## src/rtl/truth_table_scanner.sv

```systemverilog
// Truth-table scanner: steps a 4-input gate through every input vector,
// captures Y for each one, and compares the captured table against EXPECTED.
//
// state      | meaning
// -----------+------------------------------------------------------------
// ST_IDLE    | waiting for i_start; o_vec = 0, o_busy = 0
// ST_SETTLE  | o_vec = idx held steady; cnt counts SETTLE cycles down to 0
// ST_SAMPLE  | capture i_y into o_table[idx] and update the error stats
// ST_DONE    | one-cycle o_done pulse; o_match is latched from o_err_cnt
module truth_table_scanner #(
  parameter int                 N_IN     = 4,
  parameter int                 SETTLE   = 1,
  parameter logic [2**N_IN-1:0] EXPECTED = 16'h0055
) (
  input  logic                 i_clk,
  input  logic                 i_rst_n,
  input  logic                 i_start,
  output logic [N_IN-1:0]      o_vec,
  input  logic                 i_y,
  output logic                 o_busy,
  output logic                 o_done,
  output logic [2**N_IN-1:0]   o_table,
  output logic                 o_match,
  output logic [N_IN:0]        o_err_cnt,
  output logic [N_IN-1:0]      o_first_err_idx
);

  // The settle counter only ever holds SETTLE-1 down to 0.
  localparam int              CW       = (SETTLE > 1) ? $clog2(SETTLE) : 1;
  localparam logic [CW-1:0]   CNT_LOAD = CW'(SETTLE - 1);
  localparam logic [N_IN-1:0] IDX_LAST = N_IN'(2**N_IN - 1);

  typedef enum logic [1:0] {
    ST_IDLE,
    ST_SETTLE,
    ST_SAMPLE,
    ST_DONE
  } state_t;

  state_t          state;
  logic [N_IN-1:0] idx;
  logic [CW-1:0]   cnt;

  // Sweep sequencer; every output is registered so o_vec never glitches.
  always_ff @(posedge i_clk or negedge i_rst_n) begin
    if (!i_rst_n) begin
      state           <= ST_IDLE;
      idx             <= '0;
      cnt             <= '0;
      o_vec           <= '0;
      o_busy          <= 1'b0;
      o_done          <= 1'b0;
      o_table         <= '0;
      o_match         <= 1'b0;
      o_err_cnt       <= '0;
      o_first_err_idx <= '0;
    end else begin
      case (state)
        ST_IDLE: begin
          o_done <= 1'b0;
          if (i_start) begin
            idx             <= '0;
            o_vec           <= '0;
            o_table         <= '0;
            o_err_cnt       <= '0;
            o_first_err_idx <= '0;
            o_match         <= 1'b0;
            cnt             <= CNT_LOAD;
            o_busy          <= 1'b1;
            state           <= ST_SETTLE;
          end
        end

        ST_SETTLE: begin
          if (cnt == '0) begin
            state <= ST_SAMPLE;
          end else begin
            cnt <= cnt - 1'b1;
          end
        end

        ST_SAMPLE: begin
          o_table[idx] <= i_y;
          if (i_y != EXPECTED[idx]) begin
            o_err_cnt <= o_err_cnt + 1'b1;
            // Only the first mismatch of the sweep records its index.
            if (o_err_cnt == '0) begin
              o_first_err_idx <= idx;
            end
          end
          if (idx == IDX_LAST) begin
            o_vec  <= '0;
            o_busy <= 1'b0;
            o_done <= 1'b1;
            state  <= ST_DONE;
          end else begin
            idx   <= idx + 1'b1;
            o_vec <= idx + 1'b1;
            cnt   <= CNT_LOAD;
            state <= ST_SETTLE;
          end
        end

        ST_DONE: begin
          // The last SAMPLE has already committed its error count.
          o_done  <= 1'b0;
          o_match <= (o_err_cnt == '0);
          state   <= ST_IDLE;
        end

        default: begin
          state <= ST_IDLE;
        end
      endcase
    end
  end

endmodule

```

## config.mk

```make
export PLATFORM = ihp-sg13g2
export DESIGN_NAME = truth_table_scanner
export DESIGN_NICKNAME = d
export VERILOG_FILES = /design/src/rtl/truth_table_scanner.sv
export SDC_FILE = /design/constraint.sdc
export NUM_CORES = 1
export LEC_CHECK = 0
export ABC_AREA = 1
export BUFFER_PORTS_ARGS = -buffer_cell sg13g2_buf_2
export CORE_MARGIN = 24
export CORE_UTILIZATION = 50
export DETAILED_ROUTE_END_ITERATION = 8
export PLACE_DENSITY = 0.8
export RECOVER_POWER = 100
export SLEW_MARGIN = 20
export SYNTH_ARGS = -nofsm -noshare
export SYNTH_HDL_FRONTEND = slang
export SYNTH_SLANG_ARGS = --single-unit
```

## constraint.sdc

```tcl
create_clock -name i_clk -period 1 [get_ports i_clk]
set_input_delay 0.2 -clock i_clk [delete_from_list [all_inputs] [get_ports i_clk]]
set_output_delay 0.2 -clock i_clk [all_outputs]
set_load 0.02 [all_outputs]
```

==> results of run 1 <==
==> through the flow <==
stage	utilization (%)	power, mW	hold WS, ps	TNS (ps)
final	60.8	4.93	271	0
after global routing	60.8	5.24	273	-59.5
after CTS	61.1	4.96	216	0
after detailed placement	59.0	4.28	282	0
after global placement	58.9	4.24	277	0
after floorplan	-	3.68	290	0
==> how the worst min path moves through the flow <==
stage                                       from                             end  slack (ps)  depth (start not counted)
after detailed placement     o_match$_DFFE_PN0P_             o_match$_DFFE_PN0P_         280                          2
after global routing                     i_start             o_match$_DFFE_PN0P_         270                          5
final                                    i_start             o_match$_DFFE_PN0P_         270                          5
after global placement    o_table[3]$_DFFE_PN0P_          o_table[3]$_DFFE_PN0P_         280                          2
after floorplan               idx[1]$_DFFE_PN0P_  o_first_err_idx[1]$_DFFE_PN0P_         290                          2
after CTS                                i_rst_n         o_table[11]$_DFFE_PN0P_         220                          1
==> power by group <==
part	internal, mW	switching [mW]
clock network	0.335	0.331
registers	2.53	0.156
logic	0.500	1.08
total	3.37	1.57
==> per-layer routing <==
layer / wire length [um] / global-route usage [%]
Metal5: 12 / 0
Metal4: 136 / 0
Metal3: 2730 / 7.83
Metal2: 3590 / 14.4
==> cell type report <==
type,instances,area (um2),area share [%]
sequential,38,1870,47.4
multi-input combinational,149,1260,32.1
timing repair buffer,61,459,11.7
inverter,36,207,5.26
clock buffer,9,131,3.32
clock inverter,2,10.9,0.277
==> cell usage in the layout, fill, tap and decap left out <==
cell / count
a21oi_1: 5
a21oi_2: 1
a22oi_1: 1
and2_1: 1
buf_1: 55
buf_2: 5
buf_4: 10
dfrbpq_1: 36
dfrbpq_2: 2
inv_1: 34
inv_2: 3
inv_4: 1
nand2_1: 41
nand2_2: 3
nand3_1: 19
nand3b_1: 2
nor2_1: 26
nor2_2: 4
nor2b_1: 1
o21ai_1: 44
xnor2_1: 1
==> worst register-to-register path, stage delays in order, from the launching register on <==
cell and delay [ps]:
dfrbpq_1 210, nor2_1 100, nand2_1 70, nor2b_1 110
nand3_1 120, buf_4 110, nand3_1 40, nand2_1 50
==> sequential cells by signal, indices dropped and copies added (netlist names) <==
name and count:
o_err_cnt 5, o_done 1, state 2, idx 4, o_vec 4, o_table 16
o_busy 1, o_match 1, o_first_err_idx 4
==> cells by family after synthesis <==
family / after synthesis / share of synthesized area, %
xor gates and xnor gates: 1 / 0.433
AOI/OAI and AO/OA: 51 / 13.9
DFF: 38 / 55.6
buffers and inverters: 40 / 7.20
and+or+nand+nor: 97 / 22.9
==> timing repair <==
item                                    in CTS  in global routing
resized for setup                            0                  7
setup buffers                                0                  1
hold buffers                                 0                  0
endpoints found under the setup margin       0                 17
endpoints found under the hold margin        0                  0
==> impl_metrics.tcl, run 1 <==
set metrics [dict create \
    place_ws_ps 51.8 \
    io_buffer_count 35 \
    routed_wl_um 6470 \
    start_util_pct 51.7 \
    ant_nets 0 \
    ys_types 18 \
    relSlewSlack_pct 91.0 \
    drive_gt1_share_pct 9.83 \
    reg2reg_depth 7 \
    finalCriticalPeriod_ps 934 \
    finalNonFillerCells 295 \
    syn_area_per_cell_um2 14.8 \
    cts_made_buffers 9 \
    synth_seq_cells 38 \
    routed_via_density 5.64 \
    synthCells 227 \
    dr.pass1.iters 4 \
    ys_top_cells_by_count "o21ai_1 (44), nand2_1 (43), dfrbpq_1 (38)" \
    status "complete, no violations" \
    cts_max_level 3 \
    drv_fanout 0 \
    critPathCapture "o_first_err_idx[2]$_DFFE_PN0P_" \
    synth_top_flop_cell "dfrbpq_1" \
    die_x_um 130 \
    first_iter_violations 70 \
    r2r-end "o_first_err_idx[2]$_DFFE_PN0P_" \
    ir_drop_uv 11300 \
    rows 21 \
    fin_crit_sh_pct 93.4 \
    post-dp-hpwl_um 5100 \
    yosysSeqAreaShare_pct 55.6 \
    drv_cap 0 \
    crit_path_end_kind "flip-flop" \
    synth_area_leaders "dfrbpq_1 (56%), o21ai_1 (12%), nand2_1 (9.3%)" \
    crit_fanout 5 \
    finClkSkew_ps 4.49 \
    design.core.area_um2 6480 \
    grt_pass1_vias 1658 \
    grt_max_degree 9 \
    crit_cells 7 \
    rrSetupSlack_ps 70 \
    ys_warn_count 1 \
    placed_cell_area_um2 3820 \
    setup_violations 0 \
    hp-class "input pin to flip-flop" \
    crit_arrival_ps 1040 \
    cts_root_buf "buf_4" \
    n_antenna_cell 0 \
    fmax_mhz 1070 \
    gp_congestion 0.469 \
    grt_use_total_pct 5.38 \
    post-synth-top-count-cell "o21ai_1" \
    worstSkewPairLatency_ps 220 \
    grt_overflow_total 0 \
    die_area_um2 16900 \
    syn_nets 231 \
    yosys.area.top_type_share_pct 55.6 \
    antenna_found_initial 0 \
    grt_pass1_wl_um 10400 \
    syn_area_um2 3350 \
    worst_slack_ps 65.9 \
    clk_pin_slew_ps 40 \
    critPathSlowestCell "dfrbpq_1" \
    design_area_um2 3940 \
    cts.sinks 38 \
    leakage_nw 169 \
    crit_family "simple AND/OR/NAND/NOR gates" \
    powerDensity_nw_per_um2 1250 \
    worst_pin_slew_ps 227 \
    fin_nets 299 \
    taps 0 \
    crit_type "flip-flop to flip-flop" \
    critPathRequiredTime_ps 1110 \
    die_h_um 130 \
    wl_per_cell_um 21.9 \
    placedCellCount 283 \
    crit_chain "nor2_1 -> nand2_1 -> nor2b_1 -> nand3_1 -> buf_4 -> nand3_1 -> nand2_1" \
    via_count 1663 \
    cts_buffer_depth 2 \
    io_pins 36 \
    yosysTopAreaCell "dfrbpq_1" \
    synthToLayoutAreaGrowth_pct 17.5 \
    crit_path_start "o_err_cnt[1]$_DFFE_PN0P_" \
    drcViolationCount 0 \
    critical_path_buf_inv_count 1 \
    finalMaxSlewViolations 0 \
    fillers 376 \
    r2r_start "o_err_cnt[1]$_DFFE_PN0P_" \
    hold_viol 0 \
    start_kind "flip-flop" \
    cpPeakStageDelay_ps 210 \
    cts_tree "done" \
]
(Power assumes the default switching activity.)
==> run 2, diff against run 1 <==
--- a/config.mk
+++ b/config.mk
@@ -7,6 +7,7 @@
 export LEC_CHECK = 0
 export ABC_AREA = 1
 export BUFFER_PORTS_ARGS = -buffer_cell sg13g2_buf_2
+export CORE_ASPECT_RATIO = 1.4
 export CORE_MARGIN = 24
 export CORE_UTILIZATION = 50
 export DETAILED_ROUTE_END_ITERATION = 8
==> impl_metrics.tcl, run 2 (synthesis results as in run 1) <==
set metrics [dict create \
    hold_depth 5 \
    die_area_um2 17000 \
    reg2reg_depth 6 \
    drive_gt1_share_pct 21.1 \
    crit_type "flip-flop to flip-flop" \
    crit_arrival_ps 1060 \
    final_cell_mix "o21ai_1 (44), nand2_1 (42), buf_2 (37), dfrbpq_1 (36), inv_1 (35)" \
    dr.pass1.iters 4 \
    final_common_cell "o21ai_1" \
    via_count 1636 \
    die_h_um 145 \
    antenna_found_initial 0 \
    n_antenna_cell 0 \
    synthToLayoutAreaGrowth_pct 19.2 \
    crit_path_end_kind "flip-flop" \
    worst_pin_slew_ps 222 \
    critPathSlowestCell "dfrbpq_2" \
    status "complete, no violations" \
    start_kind "flip-flop" \
    finalNonFillerCells 294 \
    finClkSkew_ps 4.55 \
    grt_pass1_vias 1595 \
    taps 0 \
    finalCriticalPeriod_ps 955 \
    cts_tree "done" \
    cpPeakStageDelay_ps 210 \
    r2r_start "state[1]$_DFFE_PN0P_" \
    drv_fanout 0 \
    grt_use_total_pct 5.35 \
    crit_top_cell "nor2_2" \
    fin_util_pct 63.7 \
    cts_made_buffers 9 \
    ant_nets 0 \
    hold_end "o_match$_DFFE_PN0P_" \
    rsz0062_at_grt "yes" \
    reg_top3 "o_table: 16 flops, o_err_cnt: 5 flops" \
    drv_cap 0 \
    powerDensity_nw_per_um2 1240 \
    io_buffer_count 35 \
    fillers 332 \
    grt_max_degree 9 \
    fin_nets 298 \
    placedCellCount 280 \
    worstSkewPairLatency_ps 220 \
    rrSetupSlack_ps 50 \
    start_util_pct 53.4 \
    tns_ps 0 \
    fmax_mhz 1050 \
    crit_chain "nor2_2 -> nor2_2 -> nand3_1 -> nor2_2 -> nand3_1 -> nand2_1" \
    routed_via_density 5.56 \
    cts.sinks 38 \
    crit_family "simple AND/OR/NAND/NOR gates" \
    io_pins 36 \
    r2r-end "o_first_err_idx[0]$_DFFE_PN0P_" \
    finalPower_mw 4.96 \
    design.core.area_um2 6270 \
    wl_per_cell_um 21.6 \
    cts_root_buf "buf_4" \
    clk_pin_slew_ps 40 \
    rows 24 \
    grt_overflow_total 0 \
    cts_buffer_depth 2 \
    largest_reg_flops 16 \
    setup_violations 0 \
    crit_fanout 8 \
    post-dp-hpwl_um 5020 \
    routed_wl_um 6340 \
    leakage_nw 163 \
    gp_congestion 0.504 \
    critical_path_buf_inv_count 0 \
    critPathRequiredTime_ps 1110 \
    hp-class "input pin to flip-flop" \
    cts_max_level 3 \
    hold_viol 0 \
    grt_pass1_wl_um 9960 \
    relSlewSlack_pct 91.1 \
    ir_drop_uv 7520 \
    first_iter_violations 84 \
    regMostFlops "o_table" \
    drcViolationCount 0 \
    fin_crit_sh_pct 95.5 \
    min_from "i_start" \
    finalMaxSlewViolations 0 \
    finalHoldWorstSlack_ps 285 \
    die_x_um 117 \
]
[run 2: how the worst max path moves through the flow]
| stage | startpoint | end | slack (ps) | cells after the start |
|---|---|---|---|---|
| final | state[1]$_DFFE_PN0P_ | o_first_err_idx[0]$_DFFE_PN0P_ | 50 | 6 |
| after global routing | state[1]$_DFFE_PN0P_ | o_first_err_idx[0]$_DFFE_PN0P_ | -30 | 6 |
| after CTS | idx[0]$_DFFE_PN0P_ | idx[3]$_DFFE_PN0P_ | 7 | 4 |
| after detailed placement | i_start | o_table[10]$_DFFE_PN0P_ | -30 | 8 |
| after global placement | i_start | o_table[6]$_DFFE_PN0P_ | 2 | 8 |
| after floorplan | state[1]$_DFFE_PN0P_ | o_table[7]$_DFFE_PN0P_ | 80 | 7 |
[run 2: area by class of cell]
cell class	count	area [um2]	share of cell area (%)
Sequential cell	38	1870	46.7
Timing Repair Buffer	60	510	12.8
Clock inverter	2	10.9	0.273
Clock buffer	9	131	3.27
Inverter	36	205	5.14
Multi-Input combinational cell	149	1270	31.8
[run 2: power by group]
group,total [mW],internal [mW],switching [mW]
clock network,0.657,0.335,0.322
logic,1.61,0.541,1.07
registers,2.69,2.53,0.158
[run 2: layer usage]
metal	up-vias	wire length (um)	global-route usage [%]
Metal1	892	-	-
Metal5	-	0	0
Metal4	0	165	0
Metal3	31	2670	8.11
Metal2	713	3510	14.0
[run 2: repair_timing]
| item | in CTS | in global routing |
|---|---|---|
| setup endpoints to repair | 5 | 28 |
| gates resized for setup | 1 | 9 |
| hold buffers | 0 | 0 |
| setup buffers | 0 | 3 |
| pin swaps | 0 | 5 |
[run 2: stage by stage]
| step | instance area [um2] | setup WS [ps] |
|---|---|---|
| after global routing | 3990 | -28.9 |
| after global placement | 3830 | 1.70 |
| final | 3990 | 45.3 |
| after detailed placement | 3830 | -31.4 |
| after floorplan | 3350 | 79.1 |
| after CTS | 3970 | 6.99 |
[run 2: worst reg2reg max path, delay by kind of cell (launching register included)]
family	cells	stage delay (ps)
flops	1	210
simple gates	6	630
==> run 3, diff against run 2 <==
==> constraint.sdc (replaced) <==
create_clock -name i_clk -period 1 [get_ports i_clk]
set_input_delay 0.05 -clock i_clk [delete_from_list [all_inputs] [get_ports i_clk]]
set_output_delay 0.05 -clock i_clk [all_outputs]
set_load 0.01 [all_outputs]
==> impl_metrics.tcl, run 3 (synthesis results as in run 1) <==
set metrics [dict create \
    use_metal4_pct 0.271 \
    clk_pin_slew_ps 40 \
    finClkSkew_ps 5.59 \
    crit_type "flip-flop to flip-flop" \
    n_antenna_cell 0 \
    drv_cap 0 \
    use_metal3_pct 7.71 \
    finalMaxSlewViolations 0 \
    grt_util_metal2_pct 14.6 \
    start_util_pct 53.4 \
    crit_fanout 7 \
    grt.busiest_layer "Metal2" \
    routed_wl_um 6560 \
    hp-class "input pin to flip-flop" \
    setup_violations 0 \
    taps 0 \
    fmax_mhz 1050 \
    grt_overflow_total 0 \
    status "complete, no violations" \
    tns_ps 0 \
    synthToLayoutAreaGrowth_pct 19.7 \
    fin_nets 303 \
    gp_congestion 0.511 \
    crit_path_end_kind "flip-flop" \
    post-dp-hpwl_um 5180 \
    finalCriticalPeriod_ps 953 \
    rows 24 \
    cts_root_buf "buf_4" \
    relSlewSlack_pct 91.1 \
    largest_reg_flops 16 \
    design.core.area_um2 6270 \
    cts.sinks 38 \
    powerDensity_nw_per_um2 1250 \
    routed_via_density 5.65 \
    finalNonFillerCells 299 \
    io_buffer_count 35 \
    grt_pass1_vias 1638 \
    die_h_um 145 \
    cts_tree "done" \
    fillers 348 \
    critPathRequiredTime_ps 1110 \
    grt_use_total_pct 5.44 \
    cts_buffer_depth 2 \
    grt_pass1_wl_um 10300 \
    drv_fanout 0 \
    cts_made_buffers 9 \
    wl_per_cell_um 21.9 \
    cts_hold_buf 0 \
    regMostFlops "o_table" \
    worstSkewPairLatency_ps 220 \
    reg_top3 "o_table: 16 flops, o_err_cnt: 5 flops" \
    first_iter_violations 142 \
    drive_gt1_share_pct 11.4 \
    cts_max_level 3 \
    hold_viol 0 \
    start_kind "flip-flop" \
    fin_crit_sh_pct 95.3 \
    final_common_cell "buf_1" \
    crit_arrival_ps 1060 \
    multi_input_comb_area_um2 1260 \
    worst_pin_slew_ps 224 \
    ant_nets 0 \
    dr.pass1.iters 4 \
    rsz0062_at_grt "yes" \
    placedCellCount 278 \
    antenna_found_initial 0 \
    grt_max_degree 9 \
    leakage_nw 156 \
    ff_latch_area_um2 1870 \
    die_area_um2 17000 \
    via_count 1690 \
    ir_drop_uv 9060 \
    drcViolationCount 0 \
    io_pins 36 \
    final_cell_mix "buf_1 (55), o21ai_1 (44), nand2_1 (40), dfrbpq_1 (36), inv_1 (34)" \
    die_x_um 117 \
]
run 3: metrics by stage:
step	power, mW	util, %	area (um2)	setup slack, ps	hold slack [ps]
2_1_floorplan	3.60	-	3350	79.1	147
3_3_place_gp	4.13	60.6	3800	9.33	275
3_5_place_dp	4.17	60.6	3800	-34.3	282
4_1_cts	4.89	63.4	3980	-8.37	86.1
5_1_grt	5.30	63.9	4010	-20.9	166
6_report	5.01	63.9	4010	47.2	152
run 3: cell type report:
cell class	count	share of cell area, %
flip-flops and latches	38	46.5
multi-input cells	149	31.6
repair buffers	65	13.2
inverters	36	5.16
clock buffers	9	3.26
clock inverters	2	0.272
run 3: timing repair:
| item | in CTS | in global routing |
|---|---|---|
| setup buffers | 4 | 6 |
| pin swaps | 2 | 6 |
| endpoints found under the setup margin | 13 | 27 |
| gates resized for setup | 0 | 15 |
run 3: worst max-delay path, stage by stage, from the launching register on:
cell and delay [ps]:
dfrbpq_2 210, nor2_2 50, nor2_2 130, nand3_1 120
buf_4 110, buf_1 70, buf_1 60, nand3_1 40
nand2_1 50
run 3: final timing paths:
check | start | cells past startpoint | to | slack [ps]
worst max-delay path | state[1]$_DFFE_PN0P_ | 8 | o_err_cnt[2]$_DFFE_PN0P_ | 50
worst min-delay path | i_y | 5 | o_table[15]$_DFFE_PN0P_ | 150
worst max register to register | state[1]$_DFFE_PN0P_ | 8 | o_err_cnt[2]$_DFFE_PN0P_ | 50
worst min register to register | o_table[11]$_DFFE_PN0P_ | 2 | o_table[11]$_DFFE_PN0P_ | 290
max in group asynchronous | i_rst_n | 3 | o_first_err_idx[3]$_DFFE_PN0P_ | 310
min in group asynchronous | i_rst_n | 1 | idx[1]$_DFFE_PN0P_ | 160
run 3: where the power goes:
| part | total [mW] | switching [mW] | internal [mW] |
|---|---|---|---|
| registers | 2.68 | 0.154 | 2.53 |
| logic | 1.64 | 1.04 | 0.606 |
| clock network | 0.678 | 0.343 | 0.335 |
| total | 5.01 | 1.53 | 3.47 |
run 3: per-layer routing:
layer	wire length, um	up-vias
Metal1	-	900
Metal5	0	-
Metal2	3700	754
Metal4	201	0
Metal3	2660	36
